The PDK used here is ASAP7 with modified .lib files: the timing, capacitance and power values were changed, while the .lef, .gds and wire RC files are unchanged. All results below are for the modified .lib, and differ from what the original PDK gives.

File: config.mk
export PLATFORM = asap7
export DESIGN_NAME = alarm_clock_core
export DESIGN_NICKNAME = d
export VERILOG_FILES = /design/src/rtl/clock_pkg.sv /design/src/rtl/wrap_counter.sv /design/src/rtl/alarm_clock_core.sv
export SDC_FILE = /design/constraint.sdc
export NUM_CORES = 1
export LEC_CHECK = 0
export ABC_AREA = 1
export BC_NLDM_LIB_FILES = /design/modified/asap7sc7p5t_AO_RVT_FF_nldm_211120.lib /design/modified/asap7sc7p5t_INVBUF_RVT_FF_nldm_220122.lib /design/modified/asap7sc7p5t_OA_RVT_FF_nldm_211120.lib /design/modified/asap7sc7p5t_SIMPLE_RVT_FF_nldm_211120.lib /design/modified/asap7sc7p5t_SEQ_RVT_FF_nldm_220123.lib
export BUFFER_PORTS_ARGS = -buffer_cell BUFx3_ASAP7_75t_R
export CORE_MARGIN = 1
export CORE_UTILIZATION = 61
export CORNER = BC
export CTS_CLUSTER_DIAMETER = 25
export DETAILED_ROUTE_END_ITERATION = 10
export PLACE_DENSITY = 0.82
export SYNTH_ARGS = -nofsm -noshare
export SYNTH_HDL_FRONTEND = slang
export SYNTH_SLANG_ARGS = --single-unit
File: constraint.sdc
# times in ps, capacitances in fF
create_clock -name clk -period 290 [get_ports clk]
set_clock_uncertainty 15 [all_clocks]
set_input_delay 14.5 -clock clk [delete_from_list [all_inputs] [get_ports clk]]
set_output_delay 14.5 -clock clk [all_outputs]
set_load 2 [all_outputs]
File: src/rtl/clock_pkg.sv
// Shared encodings and limits for the alarm clock core: field selects,
// alarm FSM states and the wrap points of each time field.
package clock_pkg;

   localparam logic [2:0] SEL_NONE  = 3'd0;
   localparam logic [2:0] SEL_SEC   = 3'd1;
   localparam logic [2:0] SEL_MIN   = 3'd2;
   localparam logic [2:0] SEL_HOUR  = 3'd3;
   localparam logic [2:0] SEL_AMIN  = 3'd4;
   localparam logic [2:0] SEL_AHOUR = 3'd5;

   localparam int SEC_MAX  = 59;
   localparam int MIN_MAX  = 59;
   localparam int HOUR_MAX = 23;

   typedef enum logic [1:0] {
      IDLE    = 2'd0,
      RINGING = 2'd1,
      SNOOZE  = 2'd2
   } alarm_state_t;

endpackage

File: src/rtl/wrap_counter.sv
// Modulo-(MAX+1) counter: inc and plus count up, minus counts down, both wrap.
// carry flags the MAX->0 wrap caused by inc only, so adjustment never ripples.
module wrap_counter #(
   parameter int MAX   = 59,
   parameter int WIDTH = 6
) (
   input  logic             clk,
   input  logic             reset_n,
   input  logic             inc,
   input  logic             plus,
   input  logic             minus,
   output logic [WIDTH-1:0] cnt,
   output logic             carry
);

   localparam logic [WIDTH-1:0] MAX_V = WIDTH'(MAX);

   logic [WIDTH-1:0] cnt_reg;
   logic [WIDTH-1:0] cnt_next;
   logic             up;
   logic             down;

   always_comb begin
      up       = inc | (plus & ~minus);
      down     = ~inc & minus & ~plus;
      cnt_next = cnt_reg;
      if (up) begin
         cnt_next = (cnt_reg == MAX_V) ? '0 : cnt_reg + 1'b1;
      end else if (down) begin
         cnt_next = (cnt_reg == '0) ? MAX_V : cnt_reg - 1'b1;
      end
   end

   always_ff @(posedge clk or negedge reset_n) begin
      if (!reset_n) begin
         cnt_reg <= '0;
      end else begin
         cnt_reg <= cnt_next;
      end
   end

   assign cnt   = cnt_reg;
   assign carry = inc & (cnt_reg == MAX_V);

endmodule

File: src/rtl/alarm_clock_core.sv
// HH:MM:SS timekeeper with field adjustment, 12/24-hour display conversion
// and an alarm FSM supporting ring timeout and snooze.
module alarm_clock_core
   import clock_pkg::*;
#(
   parameter int CLK_HZ     = 50_000_000,
   parameter int RING_SEC   = 60,
   parameter int SNOOZE_MIN = 5
) (
   input  logic       clk,
   input  logic       reset_n,
   input  logic       enable,
   input  logic       plus,
   input  logic       minus,
   input  logic [2:0] select,
   input  logic       hour_12,
   input  logic       alarm_en,
   input  logic       stop,
   input  logic       snooze,
   output logic [5:0] hours,
   output logic [5:0] mins,
   output logic [5:0] secs,
   output logic [5:0] disp_hours,
   output logic       pm,
   output logic [5:0] alarm_hours,
   output logic [5:0] alarm_mins,
   output logic       ringing,
   output logic       snoozing
);

   localparam int DIV_W     = $clog2(CLK_HZ);
   localparam int SNZ_TICKS = SNOOZE_MIN * 60;
   localparam int SNZ_W     = $clog2(SNZ_TICKS + 1);

   localparam logic [DIV_W-1:0] DIV_LAST = DIV_W'(CLK_HZ - 1);
   localparam logic [7:0]       RING_V   = 8'(RING_SEC);
   localparam logic [SNZ_W-1:0] SNZ_V    = SNZ_W'(SNZ_TICKS);

   // Field order: secs, mins, hours, alarm mins, alarm hours.
   localparam logic [14:0] FIELD_SEL = {SEL_AHOUR, SEL_AMIN, SEL_HOUR, SEL_MIN, SEL_SEC};

   logic [DIV_W-1:0] div_reg;
   logic             adjust;
   logic             sec_tick;
   logic [4:0]       field_hit;
   logic [4:0]       fld_plus;
   logic [4:0]       fld_minus;
   logic             sec_carry;
   logic             min_carry;
   logic [2:0]       unused_carry;
   logic             tick_wrap_reg;
   logic             match;

   alarm_state_t     state_reg;
   alarm_state_t     state_next;
   logic [7:0]       ring_cnt_reg;
   logic [7:0]       ring_cnt_next;
   logic [SNZ_W-1:0] snz_cnt_reg;
   logic [SNZ_W-1:0] snz_cnt_next;

   // Any adjust pulse restarts the second so the edited value holds a full second.
   assign adjust   = plus | minus;
   assign sec_tick = enable & ~adjust & (div_reg == DIV_LAST);

   always_ff @(posedge clk or negedge reset_n) begin
      if (!reset_n) begin
         div_reg <= '0;
      end else if (adjust) begin
         div_reg <= '0;
      end else if (enable) begin
         div_reg <= (div_reg == DIV_LAST) ? '0 : div_reg + 1'b1;
      end
   end

   generate
      for (genvar gi = 0; gi < 5; gi++) begin : g_field
         assign field_hit[gi] = (select == FIELD_SEL[gi*3 +: 3]);
         assign fld_plus[gi]  = plus  & field_hit[gi];
         assign fld_minus[gi] = minus & field_hit[gi];
      end
   endgenerate

   wrap_counter #(.MAX(SEC_MAX), .WIDTH(6)) u_secs (
      .clk(clk), .reset_n(reset_n), .inc(sec_tick),
      .plus(fld_plus[0]), .minus(fld_minus[0]), .cnt(secs), .carry(sec_carry)
   );

   wrap_counter #(.MAX(MIN_MAX), .WIDTH(6)) u_mins (
      .clk(clk), .reset_n(reset_n), .inc(sec_carry),
      .plus(fld_plus[1]), .minus(fld_minus[1]), .cnt(mins), .carry(min_carry)
   );

   wrap_counter #(.MAX(HOUR_MAX), .WIDTH(6)) u_hours (
      .clk(clk), .reset_n(reset_n), .inc(min_carry),
      .plus(fld_plus[2]), .minus(fld_minus[2]), .cnt(hours), .carry(unused_carry[0])
   );

   wrap_counter #(.MAX(MIN_MAX), .WIDTH(6)) u_alarm_mins (
      .clk(clk), .reset_n(reset_n), .inc(1'b0),
      .plus(fld_plus[3]), .minus(fld_minus[3]), .cnt(alarm_mins), .carry(unused_carry[1])
   );

   wrap_counter #(.MAX(HOUR_MAX), .WIDTH(6)) u_alarm_hours (
      .clk(clk), .reset_n(reset_n), .inc(1'b0),
      .plus(fld_plus[4]), .minus(fld_minus[4]), .cnt(alarm_hours), .carry(unused_carry[2])
   );

   // Remember that the last edge rolled secs to 0 by ticking; compare against
   // the freshly updated counters so adjusted-in values never match.
   always_ff @(posedge clk or negedge reset_n) begin
      if (!reset_n) begin
         tick_wrap_reg <= 1'b0;
      end else begin
         tick_wrap_reg <= sec_tick & sec_carry;
      end
   end

   assign match = tick_wrap_reg & (hours == alarm_hours) & (mins == alarm_mins);

   always_comb begin
      state_next    = state_reg;
      ring_cnt_next = ring_cnt_reg;
      snz_cnt_next  = snz_cnt_reg;
      if (!alarm_en) begin
         state_next = IDLE;
      end else begin
         case (state_reg)
            IDLE: begin
               if (match) begin
                  state_next    = RINGING;
                  ring_cnt_next = RING_V;
               end
            end
            RINGING: begin
               if (stop) begin
                  state_next = IDLE;
               end else if (snooze) begin
                  state_next   = SNOOZE;
                  snz_cnt_next = SNZ_V;
               end else if (sec_tick) begin
                  ring_cnt_next = ring_cnt_reg - 1'b1;
                  if (ring_cnt_reg <= 8'd1) begin
                     state_next = IDLE;
                  end
               end
            end
            SNOOZE: begin
               if (stop) begin
                  state_next = IDLE;
               end else if (sec_tick) begin
                  snz_cnt_next = snz_cnt_reg - 1'b1;
                  if (snz_cnt_reg <= SNZ_W'(1)) begin
                     state_next    = RINGING;
                     ring_cnt_next = RING_V;
                  end
               end
            end
            default: state_next = IDLE;
         endcase
      end
   end

   always_ff @(posedge clk or negedge reset_n) begin
      if (!reset_n) begin
         state_reg    <= IDLE;
         ring_cnt_reg <= '0;
         snz_cnt_reg  <= '0;
      end else begin
         state_reg    <= state_next;
         ring_cnt_reg <= ring_cnt_next;
         snz_cnt_reg  <= snz_cnt_next;
      end
   end

   assign ringing  = (state_reg == RINGING);
   assign snoozing = (state_reg == SNOOZE);

   always_comb begin
      disp_hours = hours;
      if (hour_12) begin
         if (hours == 6'd0) begin
            disp_hours = 6'd12;
         end else if (hours > 6'd12) begin
            disp_hours = hours - 6'd12;
         end
      end
   end

   assign pm = (hours >= 6'd12);

endmodule
File: asap7_excerpts/config.mk
# From asap7/config.mk (excerpt)
# A value set with ?= is a default, which the design's own settings replace.
export DONT_USE_CELLS          = *x1p*_ASAP7* *xp*_ASAP7*
export DONT_USE_CELLS          += SDF* ICG*
export PLACE_DENSITY ?= 0.60
export MIN_ROUTING_LAYER       ?= M2
export MIN_CLK_ROUTING_LAYER   ?= M4
export MAX_ROUTING_LAYER       ?= M7
File: asap7_excerpts/tech.lef
# From asap7/lef/asap7_tech_1x_201209.lef (excerpt)
LAYER M2
  TYPE ROUTING ;
  DIRECTION HORIZONTAL ;
  WIDTH 0.018 ;
  PITCH 0.045 0.036 ;
END M2
LAYER M3
  TYPE ROUTING ;
  DIRECTION VERTICAL ;
  PITCH 0.036 ;
  WIDTH 0.018 ;
END M3
LAYER M4
  TYPE ROUTING ;
  DIRECTION HORIZONTAL ;
  PITCH 0.048 ;
  WIDTH 0.024 ;
END M4
LAYER M5
  TYPE ROUTING ;
  DIRECTION VERTICAL ;
  PITCH 0.048 ;
  WIDTH 0.024 ;
END M5
LAYER M6
  TYPE ROUTING ;
  DIRECTION HORIZONTAL ;
  PITCH 0.064 ;
  WIDTH 0.032 ;
END M6
LAYER M7
  TYPE ROUTING ;
  DIRECTION VERTICAL ;
  PITCH 0.064 ;
  WIDTH 0.032 ;
  TYPE ROUTING ;
  DIRECTION VERTICAL ;
END M7
# From asap7/lef/asap7sc7p5t_28_R_1x_220121a.lef (excerpt)
SITE asap7sc7p5t
  CLASS CORE ;
  SIZE 0.054 BY 0.270 ;
END asap7sc7p5t
File: asap7_excerpts/setRC.tcl
# From asap7/setRC.tcl (excerpt)
# Resistance in kohm and capacitance in fF, per um of wire. Final timing uses extracted values instead.
set_layer_rc -layer M2 -resistance 4.62311E-02 -capacitance 1.84542E-01
set_layer_rc -layer M3 -resistance 3.63251E-02 -capacitance 1.53955E-01
set_layer_rc -layer M4 -resistance 2.03083E-02 -capacitance 1.89434E-01
set_layer_rc -layer M5 -resistance 1.93005E-02 -capacitance 1.71593E-01
set_layer_rc -layer M6 -resistance 1.18619E-02 -capacitance 1.76146E-01
set_layer_rc -layer M7 -resistance 1.25311E-02 -capacitance 1.47030E-01
set_wire_rc -signal -resistance 3.23151E-02 -capacitance 1.73323E-01
set_wire_rc -clock -resistance 5.13971E-02 -capacitance 1.44549E-01
File: asap7_excerpts/modified/cells.lib
/* modified .lib: these are not the original PDK's values */
/* An excerpt, not the whole library; the values are the modified ones that the flow read. Cells:
   for some kinds of gate, the type with the most instances after synthesis of the first run. It
   also covers part of the worst setup path after synthesis of the first run. Delay tables are given
   for some arcs of that path, cut to the rows and columns near its slews and loads. Further tables
   are examples, with their first few index points only. All files have the units and conditions of
   the first. Other cells, attributes and tables are omitted. */
/* /design/modified/asap7sc7p5t_AO_RVT_FF_nldm_211120.lib (modified) */
library (asap7sc7p5t_AO_RVT_FF_nldm_211120) {
  delay_model : table_lookup;
  capacitive_load_unit (1,ff);
  leakage_power_unit : "1pW";
  time_unit : "1ps";
  voltage_unit : "1V";
  nom_voltage : 0.77;
  lu_table_template (delay_template_7x7_x1) {
    variable_1 : input_net_transition;
    variable_2 : total_output_net_capacitance;
  }
  cell (AO21x1_ASAP7_75t_R) {
    area : 0.08748;
    leakage_power () {
      value : 81.1949;
    }
    pin (Y) {
      direction : output;
      function : "(A1 * A2) + (B)";
      max_capacitance : 46.08;
    }
    pin (A1) {
      direction : input;
      capacitance : 0.644808;
    }
    pin (A2) {
      direction : input;
      capacitance : 0.65954;
    }
    pin (B) {
      direction : input;
      capacitance : 0.659842;
    }
  }
  cell (AOI21x1_ASAP7_75t_R) {
    area : 0.11664;
    pin (Y) {
      direction : output;
      function : "(!A1 * !B) + (!A2 * !B)";
      max_capacitance : 23.04;
      timing () {
        related_pin : "A2";
        timing_sense : negative_unate;
        timing_type : combinational;
        cell_rise (delay_template_7x7_x1) {
          index_1 ("10, 20");
          index_2 ("0.36, 0.72");
          values ( \
            "9.08569, 10.2673", \
            "10.9921, 12.3839" \
          );
        }
      }
    }
    pin (A1) {
      direction : input;
      capacitance : 1.28938;
    }
    pin (A2) {
      direction : input;
      capacitance : 1.13336;
    }
    pin (B) {
      direction : input;
      capacitance : 1.29128;
    }
  }
}
/* /design/modified/asap7sc7p5t_INVBUF_RVT_FF_nldm_220122.lib (modified) */
library (asap7sc7p5t_INVBUF_RVT_FF_nldm_211120) {
  lu_table_template (delay_template_7x7_x1) {
    variable_1 : input_net_transition;
    variable_2 : total_output_net_capacitance;
  }
  cell (BUFx2_ASAP7_75t_R) {
    area : 0.0729;
    leakage_power () {
      value : 86.1088;
    }
    pin (Y) {
      direction : output;
      function : "A";
      max_capacitance : 92.16;
      timing () {
        related_pin : "A";
        timing_sense : positive_unate;
        timing_type : combinational;
        cell_rise (delay_template_7x7_x1) {
          index_1 ("5, 10");
          index_2 ("1.44, 2.88, 5.76");
          values ( \
            "12.833, 15.1458, 19.2469", \
            "14.375, 16.6819, 20.7855" \
          );
        }
      }
    }
    pin (A) {
      direction : input;
      capacitance : 0.484715;
    }
  }
  cell (INVx1_ASAP7_75t_R) {
    area : 0.04374;
    leakage_power () {
      value : 30.6592;
    }
    pin (Y) {
      direction : output;
      function : "!A";
      max_capacitance : 46.08;
    }
    pin (A) {
      direction : input;
      capacitance : 0.594833;
    }
  }
  cell (INVx5_ASAP7_75t_R) {
    area : 0.10206;
    pin (Y) {
      direction : output;
      function : "!A";
      max_capacitance : 184.32;
      timing () {
        related_pin : "A";
        timing_sense : negative_unate;
        timing_type : combinational;
        cell_fall (delay_template_7x7_x1) {
          index_1 ("20, 40, 80");
          index_2 ("5.76, 11.52");
          values ( \
            "10.7334, 15.1655", \
            "13.6211, 19.5349", \
            "17.0746, 25.0456" \
          );
        }
      }
    }
    pin (A) {
      direction : input;
      capacitance : 2.80873;
    }
  }
}
/* /design/modified/asap7sc7p5t_OA_RVT_FF_nldm_211120.lib (modified) */
library (asap7sc7p5t_OA_RVT_FF_nldm_211120) {
  lu_table_template (delay_template_7x7_x1) {
    variable_1 : input_net_transition;
    variable_2 : total_output_net_capacitance;
  }
  cell (OA21x2_ASAP7_75t_R) {
    area : 0.10206;
    leakage_power () {
      value : 89.9787;
    }
    pin (Y) {
      direction : output;
      function : "(A1 * B) + (A2 * B)";
      max_capacitance : 92.16;
      timing () {
        related_pin : "A1";
        timing_sense : positive_unate;
        timing_type : combinational;
        cell_rise (delay_template_7x7_x1) {
          index_1 ("5, 10, 20");
          index_2 ("1.44, 2.88, 5.76");
          values ( \
            "24.4592, 28.4166, 35.1954", \
            "26.7446, 30.703, 37.4765", \
            "31.1265, 35.0441, 41.8038" \
          );
        }
      }
    }
    pin (A1) {
      direction : input;
      capacitance : 0.537971;
    }
    pin (A2) {
      direction : input;
      capacitance : 0.564186;
    }
    pin (B) {
      direction : input;
      capacitance : 0.553599;
    }
  }
}
/* /design/modified/asap7sc7p5t_SIMPLE_RVT_FF_nldm_211120.lib (modified) */
library (asap7sc7p5t_SIMPLE_RVT_FF_nldm_250407) {
  lu_table_template (delay_template_7x7) {
    variable_1 : input_net_transition;
    variable_2 : total_output_net_capacitance;
  }
  power_lut_template (power_template_7x7) {
    variable_1 : input_transition_time;
    variable_2 : total_output_net_capacitance;
  }
  cell (AND3x1_ASAP7_75t_R) {
    area : 0.08748;
    cell_leakage_power : 59.9685;
    leakage_power () {
      value : 59.9685;
    }
    pin (Y) {
      direction : output;
      function : "(A * B * C)";
      max_capacitance : 46.08;
      timing () {
        related_pin : "A";
        timing_sense : positive_unate;
        timing_type : combinational;
        cell_rise (delay_template_7x7) {
          index_1 ("5, 10, 20");
          index_2 ("0.72, 1.44");
          values ( \
            "15.7137, 18.2676", \
            "16.9664, 19.5061", \
            "19.4497, 22.0027" \
          );
        }
      }
      internal_power () {
        related_pin : "C";
        rise_power (power_template_7x7) {
          index_1 ("5, 10, 20");
          index_2 ("0.72, 1.44, 2.88");
          values ( \
            "0.344019, 0.353361, 0.364635", \
            "0.333875, 0.343116, 0.354425", \
            "0.324463, 0.330509, 0.340583" \
          );
        }
      }
    }
    pin (A) {
      direction : input;
      capacitance : 0.56839;
    }
    pin (B) {
      direction : input;
      capacitance : 0.532829;
    }
    pin (C) {
      direction : input;
      capacitance : 0.561513;
    }
  }
  cell (NAND2x1_ASAP7_75t_R) {
    area : 0.08748;
    cell_leakage_power : 89.818;
    leakage_power () {
      value : 89.818;
    }
    pin (Y) {
      direction : output;
      function : "(!A) + (!B)";
      max_capacitance : 46.08;
      internal_power () {
        related_pin : "B";
        rise_power (power_template_7x7) {
          index_1 ("5, 10");
          index_2 ("0.72, 1.44, 2.88");
          values ( \
            "0.186474, 0.203877, 0.219799", \
            "0.170076, 0.185174, 0.202735" \
          );
        }
      }
    }
    pin (A) {
      direction : input;
      capacitance : 0.906343;
    }
    pin (B) {
      direction : input;
      capacitance : 0.907662;
    }
  }
  cell (NAND3x1_ASAP7_75t_R) {
    area : 0.16038;
    pin (Y) {
      direction : output;
      function : "(!A) + (!B) + (!C)";
      max_capacitance : 46.08;
      timing () {
        related_pin : "C";
        timing_sense : negative_unate;
        timing_type : combinational;
        cell_rise (delay_template_7x7) {
          index_1 ("20, 40, 80");
          index_2 ("0.72, 1.44");
          values ( \
            "17.153, 19.4209", \
            "23.0198, 25.8995", \
            "31.6767, 35.4421" \
          );
        }
      }
    }
    pin (A) {
      direction : input;
      capacitance : 1.19337;
    }
    pin (B) {
      direction : input;
      capacitance : 1.16085;
    }
    pin (C) {
      direction : input;
      capacitance : 1.12006;
    }
  }
  cell (NAND3x2_ASAP7_75t_R) {
    area : 0.2916;
    pin (Y) {
      direction : output;
      function : "(!A) + (!B) + (!C)";
      max_capacitance : 92.16;
      timing () {
        related_pin : "C";
        timing_sense : negative_unate;
        timing_type : combinational;
        cell_rise (delay_template_7x7) {
          index_1 ("10, 20, 40");
          index_2 ("5.76, 11.52");
          values ( \
            "20.3439, 28.891", \
            "24.0549, 32.6179", \
            "31.3187, 40.1932" \
          );
        }
      }
    }
    pin (A) {
      direction : input;
      capacitance : 2.42852;
    }
    pin (B) {
      direction : input;
      capacitance : 2.36959;
    }
    pin (C) {
      direction : input;
      capacitance : 2.19853;
    }
  }
  cell (NOR2x1_ASAP7_75t_R) {
    area : 0.08748;
    cell_leakage_power : 53.6713;
    leakage_power () {
      value : 53.6713;
    }
    pin (Y) {
      direction : output;
      function : "(!A * !B)";
      max_capacitance : 46.08;
      timing () {
        related_pin : "A";
        timing_sense : negative_unate;
        timing_type : combinational;
        cell_fall (delay_template_7x7) {
          index_1 ("10, 20, 40");
          index_2 ("1.44, 2.88");
          values ( \
            "12.743, 17.0383", \
            "16.1855, 20.936", \
            "20.9159, 27.0898" \
          );
        }
      }
    }
    pin (A) {
      direction : input;
      capacitance : 1.14391;
    }
    pin (B) {
      direction : input;
      capacitance : 1.1594;
    }
  }
  cell (OR4x1_ASAP7_75t_R) {
    area : 0.10206;
    cell_leakage_power : 61.4611;
    leakage_power () {
      value : 61.4611;
    }
    pin (Y) {
      direction : output;
      function : "(A) + (B) + (C) + (D)";
      max_capacitance : 46.08;
      timing () {
        related_pin : "A";
        timing_sense : positive_unate;
        timing_type : combinational;
        cell_rise (delay_template_7x7) {
          index_1 ("5, 10, 20");
          index_2 ("0.72, 1.44, 2.88");
          values ( \
            "14.1974, 17.1288, 22.6264", \
            "16.226, 19.1609, 24.6746", \
            "19.0223, 22.0157, 27.5764" \
          );
        }
      }
    }
    pin (A) {
      direction : input;
      capacitance : 0.617514;
    }
    pin (B) {
      direction : input;
      capacitance : 0.576826;
    }
    pin (C) {
      direction : input;
      capacitance : 0.575594;
    }
    pin (D) {
      direction : input;
      capacitance : 0.592616;
    }
  }
  cell (TIEHIx1_ASAP7_75t_R) {
    area : 0.04374;
    cell_leakage_power : 0.847549;
    leakage_power () {
      value : 0.847549;
    }
    pin (H) {
      direction : output;
      function : "1";
    }
  }
  cell (XOR2x2_ASAP7_75t_R) {
    area : 0.16038;
    cell_leakage_power : 127.753;
    leakage_power () {
      value : 127.753;
    }
    pin (Y) {
      direction : output;
      function : "(A * !B) + (!A * B)";
      max_capacitance : 92.16;
      timing () {
        related_pin : "A";
        timing_sense : non_unate;
        timing_type : combinational;
        cell_rise (delay_template_7x7) {
          index_1 ("5, 10, 20");
          index_2 ("1.44, 2.88, 5.76");
          values ( \
            "30.9816, 34.449, 40.3515", \
            "32.9496, 36.4225, 42.3238", \
            "36.3722, 39.848, 45.753" \
          );
        }
      }
    }
    pin (A) {
      direction : input;
      capacitance : 1.18503;
    }
    pin (B) {
      direction : input;
      capacitance : 1.28727;
    }
  }
}
/* /design/modified/asap7sc7p5t_SEQ_RVT_FF_nldm_220123.lib (modified) */
library (asap7sc7p5t_SEQ_RVT_FF_nldm_220123) {
  lu_table_template (delay_template_7x7) {
    variable_1 : input_net_transition;
    variable_2 : total_output_net_capacitance;
  }
  power_lut_template (passive_power_template_7x1) {
    variable_1 : input_transition_time;
  }
  cell (DFFASRHQNx1_ASAP7_75t_R) {
    area : 0.37908;
    leakage_power () {
      value : 135.376;
    }
    pin (QN) {
      direction : output;
      function : "IQN";
      max_capacitance : 46.08;
      timing () {
        related_pin : "CLK";
        timing_sense : non_unate;
        timing_type : rising_edge;
        cell_rise (delay_template_7x7) {
          index_1 ("5, 10");
          index_2 ("2.88, 5.76, 11.52");
          values ( \
            "49.5468, 59.9022, 77.5176", \
            "51.1817, 61.5351, 79.1901" \
          );
        }
      }
    }
    pin (CLK) {
      direction : input;
      capacitance : 0.477994;
      internal_power () {
        when : "(!D * !RESETN * !SETN * !QN)";
        rise_power (passive_power_template_7x1) {
          index_1 ("5, 10, 20");
          values ( \
            "0.2007, 0.197796, 0.194983" \
          );
        }
      }
    }
    pin (D) {
      direction : input;
      capacitance : 0.592258;
    }
    pin (RESETN) {
      direction : input;
      capacitance : 0.762764;
    }
    pin (SETN) {
      direction : input;
      capacitance : 1.10624;
    }
    ff (IQN,IQNN) {
      clear : "!SETN";
      clocked_on : "CLK";
      next_state : "!D";
      preset : "!RESETN";
    }
  }
}
Results with the modified .lib:
Use of the excerpt's cells after synthesis of the first run
cells by type
  cell              count  area of all instances (sq um)
  NAND2x1           123    10.760
  INVx1             90     3.937
  AND3x1            83     7.261
  DFFASRHQNx1       76     28.810
  AO21x1            55     4.811
  NOR2x1            53     4.636
  AOI21x1           40     4.666
  XOR2x2            35     5.613
  BUFx2             18     1.312
  OA21x2            15     1.531
  NAND3x1           10     1.604
  OR4x1             5      0.510
  NAND3x2           1      0.292
  INVx5             1      0.102
  TIEHIx1           1      0.044
  other types (22)  101    11.518
  total             707    87.407

Slew, load and delay along the worst setup path after synthesis of the first run
Ideal clock, no wire load.

start of the path
  path kind = register to register
  clock arrival at the launching flip-flop = 0.0 ps

arc by arc
  cell         timing arc  edge in and out  input slew (ps)  fanout  output load (fF)  cell delay (ps)
  DFFASRHQNx1  CLK->QN     rise->rise       0.0              5       3.98              51.9
  NOR2x1       A->Y        rise->fall       36.1             2       1.63              20.8
  NAND3x1      C->Y        fall->rise       23.2             1       1.11              19.4
  NOR2x1       A->Y        rise->fall       21.0             1       2.12              18.7
  NAND3x2      C->Y        fall->rise       21.7             8       8.35              28.5
  AOI211x1     A1->Y       rise->fall       40.0             5       4.91              41.2
  NAND2x2      B->Y        fall->rise       64.9             5       6.43              31.5
  INVx5        A->Y        rise->fall       37.5             9       8.39              15.9
  AOI21x1      A2->Y       fall->rise       19.9             1       0.59              11.9

at the end point
  arrival time = 239.7 ps
  data required time = 258.5 ps
  setup slack = 18.9 ps

Results with the modified .lib:
==> metrics.csv, run 1 <==
metric,value,unit
nets@finish,894,
initial core utilization,61.7,%
area occupied by registers,28.8,sq um
Inserted Clock Buffers,9,
clock tree from TritonCTS,built,
power density of the placed cells,15600,mW/mm^2
synthesized-area fraction occupied by xor and xnor cells,7.54,%
CTS H-tree depth,3,
proportion of synthesized chip area in sequential cells,33.0,%
Worst setup SP type,flop,
antenna violation net count after detailed routing,0,
Site Rows,44,
switch share,47.0,%
area delta synth->final,17.1,%
CORE AREA,142,sq um
final setup violation count,0,
reg2reg path depth,10,
vertical extent of the die,14.0,um
"top library cells by usage in the layout, fill and taps aside","NAND2x1_ASAP7_75t_R (123), INVx1_ASAP7_75t_R (90), BUFx3_ASAP7_75t_R (85)",
Worst slew margin,64.5,%
critical path required time,307,ps
number of optimization iterations in the first detailed-route pass,4,
vias in the first global route,6364,
global placement routability congestion,0.589,
dpl hpwl,1310,um
Initial DRC Count,131,
post-synthesis compound-gate area fraction,17.2,%
simple-gate share of the synthesized area,35.1,%
Post-Syn Instances,707,
peak supply drop,6.32,mV
worst stage delay on the critical path,59,ps
total power draw,1.60,mW
cell with the biggest individual delay on the critical path,DFFASRHQNx1_ASAP7_75t_R,
clock tree root buffer cell,BUFx4_ASAP7_75t_R,
Final Max Slew Viols,0,
number of synthesized register bits,76,
hold_sp,enable,
number of fill cells in the layout,744,
adder and majority cell fraction of the synthesized area,0,%
synthesized cell area,87.4,sq um
worst hold path depth,5,
share of layout cells above drive strength 1,26.7,%
count of boundary I/O pins,51,
FF-to-FF End,snz_cnt_reg[1],
Post-Place Worst Slack,16.5,ps
hold bufs inserted after CTS,24,
WL final,1710,um
DIE AREA,195,sq um
diode insertion count for antenna repair,0,
remaining global-route overflow,0,
max-cap violation count,0,
Horiz. Die Dim,14.0,um
worst skew pair latency,47,ps
post-CTS setup buffer count,0,
number of buffers on the longest clock path,2,
end point of the worst hold path,div_reg[2],
classification of the worst setup path,reg -> reg,
slew at the pin closest to its max-slew limit,114,ps
internal power component,846,uW
status,completed,
largest driver fanout on the critical path,9,
via density per instance,6.77,
multi-input combinational cell area,52.4,sq um
"Hold Vio Cnt, Final",0,
global-route usage over all layers,11.2,%
Synth cell types,37,
cell type with the highest occurrence count on the critical path,NAND2x1_ASAP7_75t_R,
crit path DAT,297,ps
period utilization,96.4,%
upper clock frequency limit,3580,MHz
Worst Hold Slack,3.85,ps
vias after detailed routing,6596,
setup TNS,0,ps
Port Buf Inserts,50,
clock sink total,76,
Sw Pwr,751,uW
post-synthesis async set-or-reset flop share,100,%
dominant synthesized flop cell,DFFASRHQNx1_ASAP7_75t_R,
"most common cell after layout, fill and taps aside",NAND2x1_ASAP7_75t_R,
clock network fraction of total power,15.2,%
combinational share of power,63.8,%
path type of the worst min-delay path,in -> reg,
crit path cell chain,NOR2x2 > NAND2x1 > NOR2x1 > AND2x2 > NAND3x2 > NAND2x1 > NAND2x1 > INVx2 > AO21x1 > AOI21x1,
Largest register FFs,26,
post-route worst setup slack,10.3,ps
first-pass GRT wire length,2870,um
clock edge transition at the registers on the reported setup and hold paths,18,ps
sequential cell fraction of total power,21.0,%
pin count of the biggest net entering global routing,35,
"reg-to-reg slack, setup",10,ps
# DRC,0,
unrepaired setup endpoints after global routing,false,
combinational family with the most area after synthesis,simple AND/OR/NAND/NOR gates,
source of the worst register-to-register timing path,div_reg[14],
post-route minimum period,280,ps
Worst setup EP type,flop,
post-DR wirelength/cell,1.76,um
Yosys warnings,1,
count of cells resized by post-cts repair,0,
Avg Inst Size Synth,0.124,sq um
P_leak,57.0,nW
-- critical path: cells and delay by family (launching register included) --
kind,cells,cell delay (ps)
AOI/OAI and AO/OA,2,39
buffers and inverters,1,24
DFF,1,59
and+or+nand+nor,7,123
-- layer usage --
metal / track usage (%) / wire length [um] / vias to the layer above
M3: 24.6 / 922 / 369
M1: - / - / 2564
M5: 2.90 / 46 / 0
M6: 0 / 0 / 0
M4: 1.98 / 139 / 55
M7: 0 / 0 / -
M2: 24.4 / 605 / 3608
-- logic make-up (layout without fill, tap and decap cells) --
group,Yosys count,in the layout
AOI/OAI and AO/OA,139,139
xor gates and xnor gates,41,41
buffers and inverters,120,225
DFF,76,76
other,1,76
and+or+nand+nor,330,330
-- stage by stage --
stage | utilization, % | area, sq um | cells
global route | 72.2 | 102 | 975
floorplan | - | 90.7 | 782
finish | 72.2 | 102 | 975
CTS | 72.1 | 102 | 974
global placement | 69.8 | 99.0 | 934
detailed placement | 69.8 | 99.0 | 934
-- layout make-up --
class / instances / area share, %
Multi-Input combinational cell: 510 / 51.2
Sequential cell: 76 / 28.1
Timing Repair Buffer: 110 / 9.05
Inverter: 99 / 4.40
Tie cell: 76 / 3.25
Tap cell: 88 / 2.51
Clock buffer: 10 / 1.01
Clock inverter: 6 / 0.484
-- power by group through the flow --
stage | clock (mW) | sequential [mW] | combinational, mW
6_report | 0.243 | 0.335 | 1.02
5_1_grt | 0.255 | 0.341 | 1.07
4_1_cts | 0.245 | 0.335 | 1.02
3_5_place_dp | 0 | 0.340 | 1.01
3_3_place_gp | 0 | 0.339 | 0.998
2_1_floorplan | 0 | 0.304 | 0.799
-- worst max-delay path by stage --
stage	startpoint	endpoint	slack, ps	cells after the start
after floorplan	div_reg[2]	ring_cnt_reg[0]	19	8
after global placement	div_reg[14]	snz_cnt_reg[1]	22	10
after detailed placement	div_reg[14]	snz_cnt_reg[1]	16	10
after CTS	div_reg[14]	snz_cnt_reg[1]	14	10
after global routing	div_reg[14]	snz_cnt_reg[1]	4	10
final	div_reg[14]	snz_cnt_reg[1]	10	10
-- Yosys cell counts, types with 2 or more instances --
library cell / number / area share [%]
AND2x4_ASAP7_75t_R: 2 / 0.33
INVx1_ASAP7_75t_R: 90 / 4.5
XNOR2x2_ASAP7_75t_R: 5 / 0.92
OR4x1_ASAP7_75t_R: 5 / 0.58
AND2x2_ASAP7_75t_R: 34 / 3.4
NOR2x1_ASAP7_75t_R: 53 / 5.3
AOI211x1_ASAP7_75t_R: 5 / 1.0
AO32x1_ASAP7_75t_R: 3 / 0.40
NAND2x1_ASAP7_75t_R: 123 / 12
INVx2_ASAP7_75t_R: 8 / 0.53
OR2x2_ASAP7_75t_R: 2 / 0.20
NOR2x2_ASAP7_75t_R: 7 / 1.2
AOI21x1_ASAP7_75t_R: 40 / 5.3
AO22x1_ASAP7_75t_R: 3 / 0.45
AO221x1_ASAP7_75t_R: 2 / 0.33
OA21x2_ASAP7_75t_R: 15 / 1.8
BUFx6f_ASAP7_75t_R: 2 / 0.33
AOI22x1_ASAP7_75t_R: 5 / 0.83
OAI21x1_ASAP7_75t_R: 8 / 1.1
OAI22x1_ASAP7_75t_R: 2 / 0.33
NAND3x1_ASAP7_75t_R: 10 / 1.8
AND3x1_ASAP7_75t_R: 83 / 8.3
DFFASRHQNx1_ASAP7_75t_R: 76 / 33
AO21x1_ASAP7_75t_R: 55 / 5.5
XOR2x2_ASAP7_75t_R: 35 / 6.4
OR5x1_ASAP7_75t_R: 2 / 0.27
BUFx2_ASAP7_75t_R: 18 / 1.5
AND4x1_ASAP7_75t_R: 5 / 0.58
(Power assumes the default switching activity.)
==> run 2, diff against run 1 <==
--- a/config.mk
+++ b/config.mk
@@ -5,7 +5,7 @@
 export SDC_FILE = /design/constraint.sdc
 export NUM_CORES = 1
 export LEC_CHECK = 0
-export ABC_AREA = 1
+export ABC_AREA = 0
 export BC_NLDM_LIB_FILES = /design/modified/asap7sc7p5t_AO_RVT_FF_nldm_211120.lib /design/modified/asap7sc7p5t_INVBUF_RVT_FF_nldm_220122.lib /design/modified/asap7sc7p5t_OA_RVT_FF_nldm_211120.lib /design/modified/asap7sc7p5t_SIMPLE_RVT_FF_nldm_211120.lib /design/modified/asap7sc7p5t_SEQ_RVT_FF_nldm_220123.lib
 export BUFFER_PORTS_ARGS = -buffer_cell BUFx3_ASAP7_75t_R
 export CORE_MARGIN = 1
Results with the modified .lib:
==> run 2 against run 1 <==
Net effect: the run now ends with setup timing unresolved; flip-flop and latch count is the same; first-iteration DRC count decreased by 8.4%; count of clock-buffer cells in the layout increased by 1; register-to-register slack got worse by 38 ps; via count down 0.88%; synthesized cell count fell by 12%; design area decreased by 2.2%; clock power fell by 2%; routed wire length shrank 0.82%; sequential power hardly changed; fmax down 12%; critical endpoint is now u_secs.cnt[1].
==> metrics.csv, run 2 <==
metric,value,unit,change
power density of the placed cells,14600,mW/mm^2,-6.6%
Post-Syn Instances,623,,-12%
Avg Inst Size Synth,0.130,sq um,+5.1%
vias after detailed routing,6538,,-0.88%
WL final,1700,um,-0.82%
most numerous cell in the Yosys netlist,DFFASRHQNx1_ASAP7_75t_R,,
vertical extent of the die,13.5,um,-3.2%
end point of the worst hold path,div_reg[5],,
remaining global-route overflow,0,,unchanged
P_leak,58.4,nW,+2.4%
Post-Place Worst Slack,-27.8,ps,-44.3 ps
Commonest cells post-synth,"DFFASRHQNx1_ASAP7_75t_R (76), INVx1_ASAP7_75t_R (71), AO21x1_ASAP7_75t_R (50)",,
biggest area contributors in the synthesized netlist,"DFFASRHQNx1_ASAP7_75t_R (36%), XNOR2x2_ASAP7_75t_R (6.5%), AO21x1_ASAP7_75t_R (5.4%)",,
status,"finished, violations left",,
reg2reg path depth,8,,-2
Worst setup EP type,flop,,
post-DR wirelength/cell,1.85,um,+5.1%
global-route M4 utilization,2.36,%,+0.38 points
buffers and inverters on the worst path,1,,unchanged
DIE AREA,183,sq um,-6.3%
largest driver fanout on the critical path,6,,-3
CTS H-tree depth,3,,unchanged
"Hold Vio Cnt, Final",0,,unchanged
number of buffers on the longest clock path,2,,unchanged
dpl hpwl,1270,um,-3.3%
crit path launch,div_reg[5],,
first-pass GRT wire length,2730,um,-5.0%
peak supply drop,8.86,mV,+40%
max-cap violation count,0,,unchanged
clock tree from TritonCTS,built,,
setup TNS,-651,ps,-651 ps
Synth cell types,36,,-2.7%
crit path cell chain,OR4x1 > OR4x1 > NOR3x2 > BUFx3 > AO21x2 > XNOR2x2 > AND2x2 > XNOR2x2,,
Site Rows,42,,-4.5%
source of the worst register-to-register timing path,div_reg[5],,
antenna violation net count after detailed routing,0,,unchanged
clock edge transition at the registers on the reported setup and hold paths,19,ps,about the same
dominant synthesized flop cell,DFFASRHQNx1_ASAP7_75t_R,,
classification of the worst setup path,reg -> reg,,
instance count after placement with tap cells included,870,,-6.9%
M4 Wirelength,169,um,+22%
Port Buf Inserts,50,,unchanged
upper clock frequency limit,3140,MHz,-12%
Final Max Slew Viols,0,,unchanged
Detail Route M3 WL,909,um,-1.4%
vias in the first global route,5995,,-5.8%
# DRC,0,,unchanged
synthesized cell area,81.0,sq um,-7.4%
final core utilization,77.1,%,+4.9 points
Non-Filler Instances,920,,-5.6%
period utilization,110,%,+13 points
"most common cell after layout, fill and taps aside",BUFx3_ASAP7_75t_R,,
Initial DRC Count,120,,-8.4%
clock tree root buffer cell,BUFx4_ASAP7_75t_R,,
post-synthesis async set-or-reset flop share,100,%,unchanged
path type of the worst min-delay path,in -> reg,,
Horiz. Die Dim,13.5,um,-3.2%
crit path DAT,336,ps,+39 ps
nets@finish,843,,-5.7%
global-route usage over all layers,11.6,%,+0.39 points
number of optimization iterations in the first detailed-route pass,4,,unchanged
M3 usage in global routing,25.3,%,+0.69 points
worst skew pair latency,47,ps,about the same
GR M2 Demand/Resource,25.5,%,+1.0 points
"top library cells by usage in the layout, fill and taps aside","BUFx3_ASAP7_75t_R (145), DFFASRHQNx1_ASAP7_75t_R (76), TIEHIx1_ASAP7_75t_R (76)",,
initial core utilization,62.4,%,+0.71 points
worst stage delay on the critical path,50,ps,-9 ps
hold_sp,plus,,
Worst slew margin,50.5,%,-14 points
FF-to-FF End,u_secs.cnt[1],,
Worst setup SP type,flop,,
CORE AREA,130,sq um,-8.4%
slew at the pin closest to its max-slew limit,159,ps,+45.0 ps
Largest register FFs,26,,unchanged
diode insertion count for antenna repair,0,,unchanged
count of boundary I/O pins,51,,unchanged
summed area of non-filler cells in the final layout,100,sq um,-2.2%
violated checks,setup timing,,
unrepaired setup endpoints after global routing,true,,
share of layout cells above drive strength 1,41.3,%,+15 points
placed cell area,95.0,sq um,-4.1%
pin count of the biggest net entering global routing,49,,+40%
M2 layer wirelength in the final routing,574,um,-5.1%
number of synthesized register bits,76,,unchanged
cell type group with the largest total delay on the critical path,simple AND/OR/NAND/NOR gates,,
"reg-to-reg slack, setup",-28,ps,-38 ps
cell with the biggest individual delay on the critical path,DFFASRHQNx1_ASAP7_75t_R,,
post-route minimum period,318,ps,+38.4 ps
worst hold path depth,4,,-1
area delta synth->final,23.6,%,
peak-usage layer in the global routing report,M2,,
cell taking the most area after synthesis,DFFASRHQNx1_ASAP7_75t_R,,
proportion of synthesized chip area in sequential cells,35.6,%,+2.6 points
global placement routability congestion,0.570,,-3.3%
critical path required time,308,ps,about the same
final setup violation count,39,,+39
portion of synthesized cell area occupied by the leading cell type,35.6,%,+2.6 points
via density per instance,7.11,,+5.0%
Inserted Clock Buffers,9,,unchanged
Yosys warnings,1,,unchanged
clock sink total,76,,unchanged
number of fill cells in the layout,639,,-14%
post-route worst setup slack,-28.1,ps,-38.4 ps
==> run 2: cell types whose count changed in the layout (fill, tap and decap cells not counted), sizes merged, moves of 31 or more <==
cell and delta:
AOI21 -32, AND3 -35, OR3 +31, BUF +59, NAND2 -88, NOR2 -32
==> run 2: worst register-to-register path, delay by kind of cell (launching register included) <==
family                    cells  stage delay, ps
AOI/OAI and AO/OA             1              25
xor gates and xnor gates      2              62
buffers and inverters         1              19
DFF                           1              50
and+or+nand+nor               4             132
==> run 2: layer usage <==
metal | vias to the layer above | part of all wire (%)
M2 | 3559 | 34
M3 | 444 | 54
M6 | 0 | 0
M4 | 62 | 9.9
M5 | 0 | 2.7
M1 | 2473 | -
M7 | - | 0
==> run 2: timing repair <==
item                       CTS  global route
setup endpoints to repair   36            44
pin swaps                   31            20
resized for setup           12             7
hold buffers                14             1
hold endpoints to repair    88             1
setup buffers               16             5
==> run 2: metrics by stage <==
stage | power [mW] | hold WS, ps
2_1_floorplan | 0.971 | -18.6
3_3_place_gp | 1.20 | 23.9
4_1_cts | 1.45 | 0.534
6_report | 1.46 | 1.08
5_1_grt | 1.51 | 0.962
3_5_place_dp | 1.22 | 24.0
==> run 2: final cells by class <==
class	count	area [sq um]	share of cell area (%)
inverter	71	3.12	3.12
tie	76	3.32	3.32
sequential	76	28.8	28.8
clock inverter	5	0.365	0.364
timing repair buffer	168	14.9	14.9
clock buffer	11	1.11	1.11
multi-input combinational	429	45.9	45.9
tap	84	2.45	2.45
==> run 2: report_power, final <==
group          switching [mW]  internal [mW]
clock                   0.137          0.101
sequential             0.0918          0.243
combinational           0.422          0.464
==> run 2: worst max-delay path by stage <==
stage,depth (start not counted),end
finish,8,u_secs.cnt[1]
global route,7,ring_cnt_reg[4]
CTS,7,ring_cnt_reg[4]
detailed placement,8,u_hours.cnt[2]
global placement,8,u_hours.cnt[2]
floorplan,9,ring_cnt_reg[4]
==> run 2: cells by family (layout without fill, tap and decap cells) <==
kind of cell / count (synthesis) / count (layout) / share of synthesized area [%]
other: 1 / 76 / 0.0540
xor gates and xnor gates: 44 / 44 / 8.72
and+or+nand+nor: 248 / 248 / 28.8
buffers and inverters: 117 / 255 / 8.77
AOI/OAI and AO/OA: 137 / 137 / 18.0
DFF: 76 / 76 / 35.6
==> run 3, diff against run 2 <==
--- a/config.mk
+++ b/config.mk
@@ -8,7 +8,7 @@
 export ABC_AREA = 0
 export BC_NLDM_LIB_FILES = /design/modified/asap7sc7p5t_AO_RVT_FF_nldm_211120.lib /design/modified/asap7sc7p5t_INVBUF_RVT_FF_nldm_220122.lib /design/modified/asap7sc7p5t_OA_RVT_FF_nldm_211120.lib /design/modified/asap7sc7p5t_SIMPLE_RVT_FF_nldm_211120.lib /design/modified/asap7sc7p5t_SEQ_RVT_FF_nldm_220123.lib
 export BUFFER_PORTS_ARGS = -buffer_cell BUFx3_ASAP7_75t_R
-export CORE_MARGIN = 1
+export CORE_MARGIN = 3
 export CORE_UTILIZATION = 61
 export CORNER = BC
 export CTS_CLUSTER_DIAMETER = 25
Results with the modified .lib:
==> run 3 against run 2 <==
Net effect: the flow still finishes with violations (setup timing); sequential power about the same; highest routed layer unchanged; sequential share of layout area is essentially flat; global-route usage fell by 4.7 points; utilization rose by 1.8 points.
==> metrics.csv, run 3 (synthesis results as in run 2) <==
metric,value,unit,change
cell type group with the largest total delay on the critical path,simple AND/OR/NAND/NOR gates,,
critical path required time,316,ps,+9 ps
M3 usage in global routing,14.8,%,-10 points
share of layout cells above drive strength 1,41.1,%,-0.12 points
buffers and inverters on the worst path,0,,-1
worst skew pair latency,47,ps,about the same
WL final,1760,um,+3.3%
vertical extent of the die,17.5,um,+30%
largest driver fanout on the critical path,5,,-1
pin count of the biggest net entering global routing,68,,+39%
power density of the placed cells,14600,mW/mm^2,about the same
DIE AREA,307,sq um,+68%
clock tree root buffer cell,BUFx4_ASAP7_75t_R,,
Port Buf Inserts,50,,unchanged
clock sink total,76,,unchanged
post-route minimum period,320,ps,+1.55 ps
CTS H-tree depth,3,,unchanged
number of optimization iterations in the first detailed-route pass,4,,unchanged
"Hold Vio Cnt, Final",0,,unchanged
Post-Place Worst Slack,-28.3,ps,-0.526 ps
global-route M4 utilization,1.89,%,-0.47 points
count of boundary I/O pins,51,,unchanged
FF-to-FF End,ring_cnt_reg[4],,
hold_sp,select[0],,
GR M2 Demand/Resource,14.7,%,-11 points
post-route worst setup slack,-29.6,ps,-1.55 ps
Largest register FFs,26,,unchanged
end point of the worst hold path,u_alarm_hours.cnt[2],,
multi-input combinational cell area,46.0,sq um,about the same
source of the worst register-to-register timing path,div_reg[2],,
Worst setup SP type,flop,,
max-cap violation count,0,,unchanged
vias in the first global route,5871,,-2.1%
status,"finished, violations left",,
Worst setup EP type,flop,,
crit path cell chain,OR4x1 > OR4x1 > NOR3x2 > NAND2x2 > OR3x1 > OR5x1 > OA211x2,,
Initial DRC Count,308,,+160%
upper clock frequency limit,3130,MHz,-0.48%
sequential cell fraction of total power,22.9,%,about the same
period utilization,110,%,+0.53 points
internal power component,805,uW,-0.29%
# DRC,0,,unchanged
first-pass GRT wire length,2790,um,+2.3%
cell with the biggest individual delay on the critical path,OR4x1_ASAP7_75t_R,,
via density per instance,7.06,,-0.70%
area delta synth->final,23.5,%,about the same
antenna violation net count after detailed routing,0,,unchanged
vias after detailed routing,6478,,-0.92%
violated checks,setup timing,,
nets@finish,843,,unchanged
dpl hpwl,1330,um,+5.2%
clock network fraction of total power,15.9,%,-0.4 points
path type of the worst min-delay path,in -> reg,,
global placement routability congestion,0.592,,+3.8%
post-DR wirelength/cell,1.91,um,+3.5%
Sw Pwr,653,uW,+0.34%
slew at the pin closest to its max-slew limit,210,ps,+51.0 ps
crit path DAT,346,ps,+10 ps
switch share,44.8,%,+0.16 points
cell type with the highest occurrence count on the critical path,OR4x1_ASAP7_75t_R,,
Worst slew margin,34.5,%,-16 points
area occupied by registers,28.8,sq um,unchanged
CORE AREA,127,sq um,-2.4%
clock edge transition at the registers on the reported setup and hold paths,18,ps,about the same
P_leak,58.2,nW,-0.32%
Worst Hold Slack,3.06,ps,+1.98 ps
worst stage delay on the critical path,51,ps,about the same
peak supply drop,8.33,mV,-6.0%
classification of the worst setup path,reg -> reg,,
remaining global-route overflow,0,,unchanged
Inserted Clock Buffers,9,,unchanged
global-route usage over all layers,6.85,%,-4.7 points
"top library cells by usage in the layout, fill and taps aside","BUFx3_ASAP7_75t_R (144), DFFASRHQNx1_ASAP7_75t_R (76), TIEHIx1_ASAP7_75t_R (76)",,
reg2reg path depth,7,,-1
unrepaired setup endpoints after global routing,true,,
diode insertion count for antenna repair,0,,unchanged
peak-usage layer in the global routing report,M3,,
Final Max Slew Viols,0,,unchanged
final setup violation count,38,,-2.6%
combinational share of power,61.2,%,+0.5 points
worst hold path depth,4,,unchanged
clock tree from TritonCTS,built,,
number of buffers on the longest clock path,2,,unchanged
"reg-to-reg slack, setup",-30,ps,-2 ps
initial core utilization,63.9,%,+1.5 points
Horiz. Die Dim,17.5,um,+30%
stages on the worst setup path,7,,-1
Site Rows,41,,-2.4%
"most common cell after layout, fill and taps aside",BUFx3_ASAP7_75t_R,,
number of fill cells in the layout,608,,-4.9%
run 3: cell types whose count changed in the layout (fill, tap and decap cells not counted):
cell	before	now
BUFx2_ASAP7_75t_R	16	18
AO32x1_ASAP7_75t_R	10	9
AO32x2_ASAP7_75t_R	0	1
BUFx3_ASAP7_75t_R	145	144
BUFx4f_ASAP7_75t_R	1	0
INVx1_ASAP7_75t_R	70	71
INVx2_ASAP7_75t_R	1	0
INVx3_ASAP7_75t_R	5	4
INVx4_ASAP7_75t_R	0	1
NAND2x1_ASAP7_75t_R	32	33
NAND2x2_ASAP7_75t_R	4	3
OR2x2_ASAP7_75t_R	19	18
OR2x6_ASAP7_75t_R	0	1
run 3: worst max-delay path by stage:
stage	start	slack, ps	to
finish	div_reg[2]	-30	ring_cnt_reg[4]
global route	div_reg[2]	-37	ring_cnt_reg[4]
CTS	div_reg[5]	-29	ring_cnt_reg[4]
detailed placement	div_reg[5]	-28	div_reg[25]
global placement	div_reg[5]	-25	div_reg[25]
floorplan	div_reg[15]	-42	ring_cnt_reg[4]
run 3: cell type report:
class / instances / share of cell area, %
Tap cell: 82 / 2.39
Multi-Input combinational cell: 429 / 46.0
Clock inverter: 5 / 0.379
Sequential cell: 76 / 28.8
Clock buffer: 11 / 1.06
Tie cell: 76 / 3.32
Timing Repair Buffer: 168 / 14.9
Inverter: 71 / 3.11
run 3: per-layer routing:
metal  up-vias  wire [um]
M4          59        186
M2        3495        581
M5           0         46
M1        2473          -
M3         451        940
M6           0          0
M7           -          0
run 3: worst register-to-register path: cells and delay by family (launching register included):
kind | cells | stage delay [ps]
DFF | 1 | 50
and+or+nand+nor | 6 | 208
AOI/OAI and AO/OA | 1 | 42
run 3: metrics by stage:
step                util, %  TNS, ps  cells  total power, mW  instance area, sq um
finish                 78.9     -665    918             1.46                   100
global route           78.9     -977    918             1.52                   100
CTS                    78.3     -552    913             1.46                  99.2
detailed placement     74.7     -557    866             1.23                  94.7
global placement       74.7     -435    866             1.21                  94.7
floorplan                 -     -308    698            0.971                  84.8
run 3: repair_timing:
item | in CTS | in global routing
hold buffers | 17 | 0
pin swaps | 29 | 30
cloned | 0 | 0
setup endpoints to repair | 40 | 44
hold endpoints to repair | 94 | 0
setup buffers | 14 | 10
gates resized for setup | 13 | 11
run 3: power by group through the flow:
stage / clock network [mW] / logic, mW / registers [mW]
after CTS: 0.235 / 0.897 / 0.332
after global routing: 0.245 / 0.933 / 0.339
final: 0.232 / 0.892 / 0.334
after global placement: 0 / 0.880 / 0.334
after detailed placement: 0 / 0.890 / 0.337
after floorplan: 0 / 0.690 / 0.281
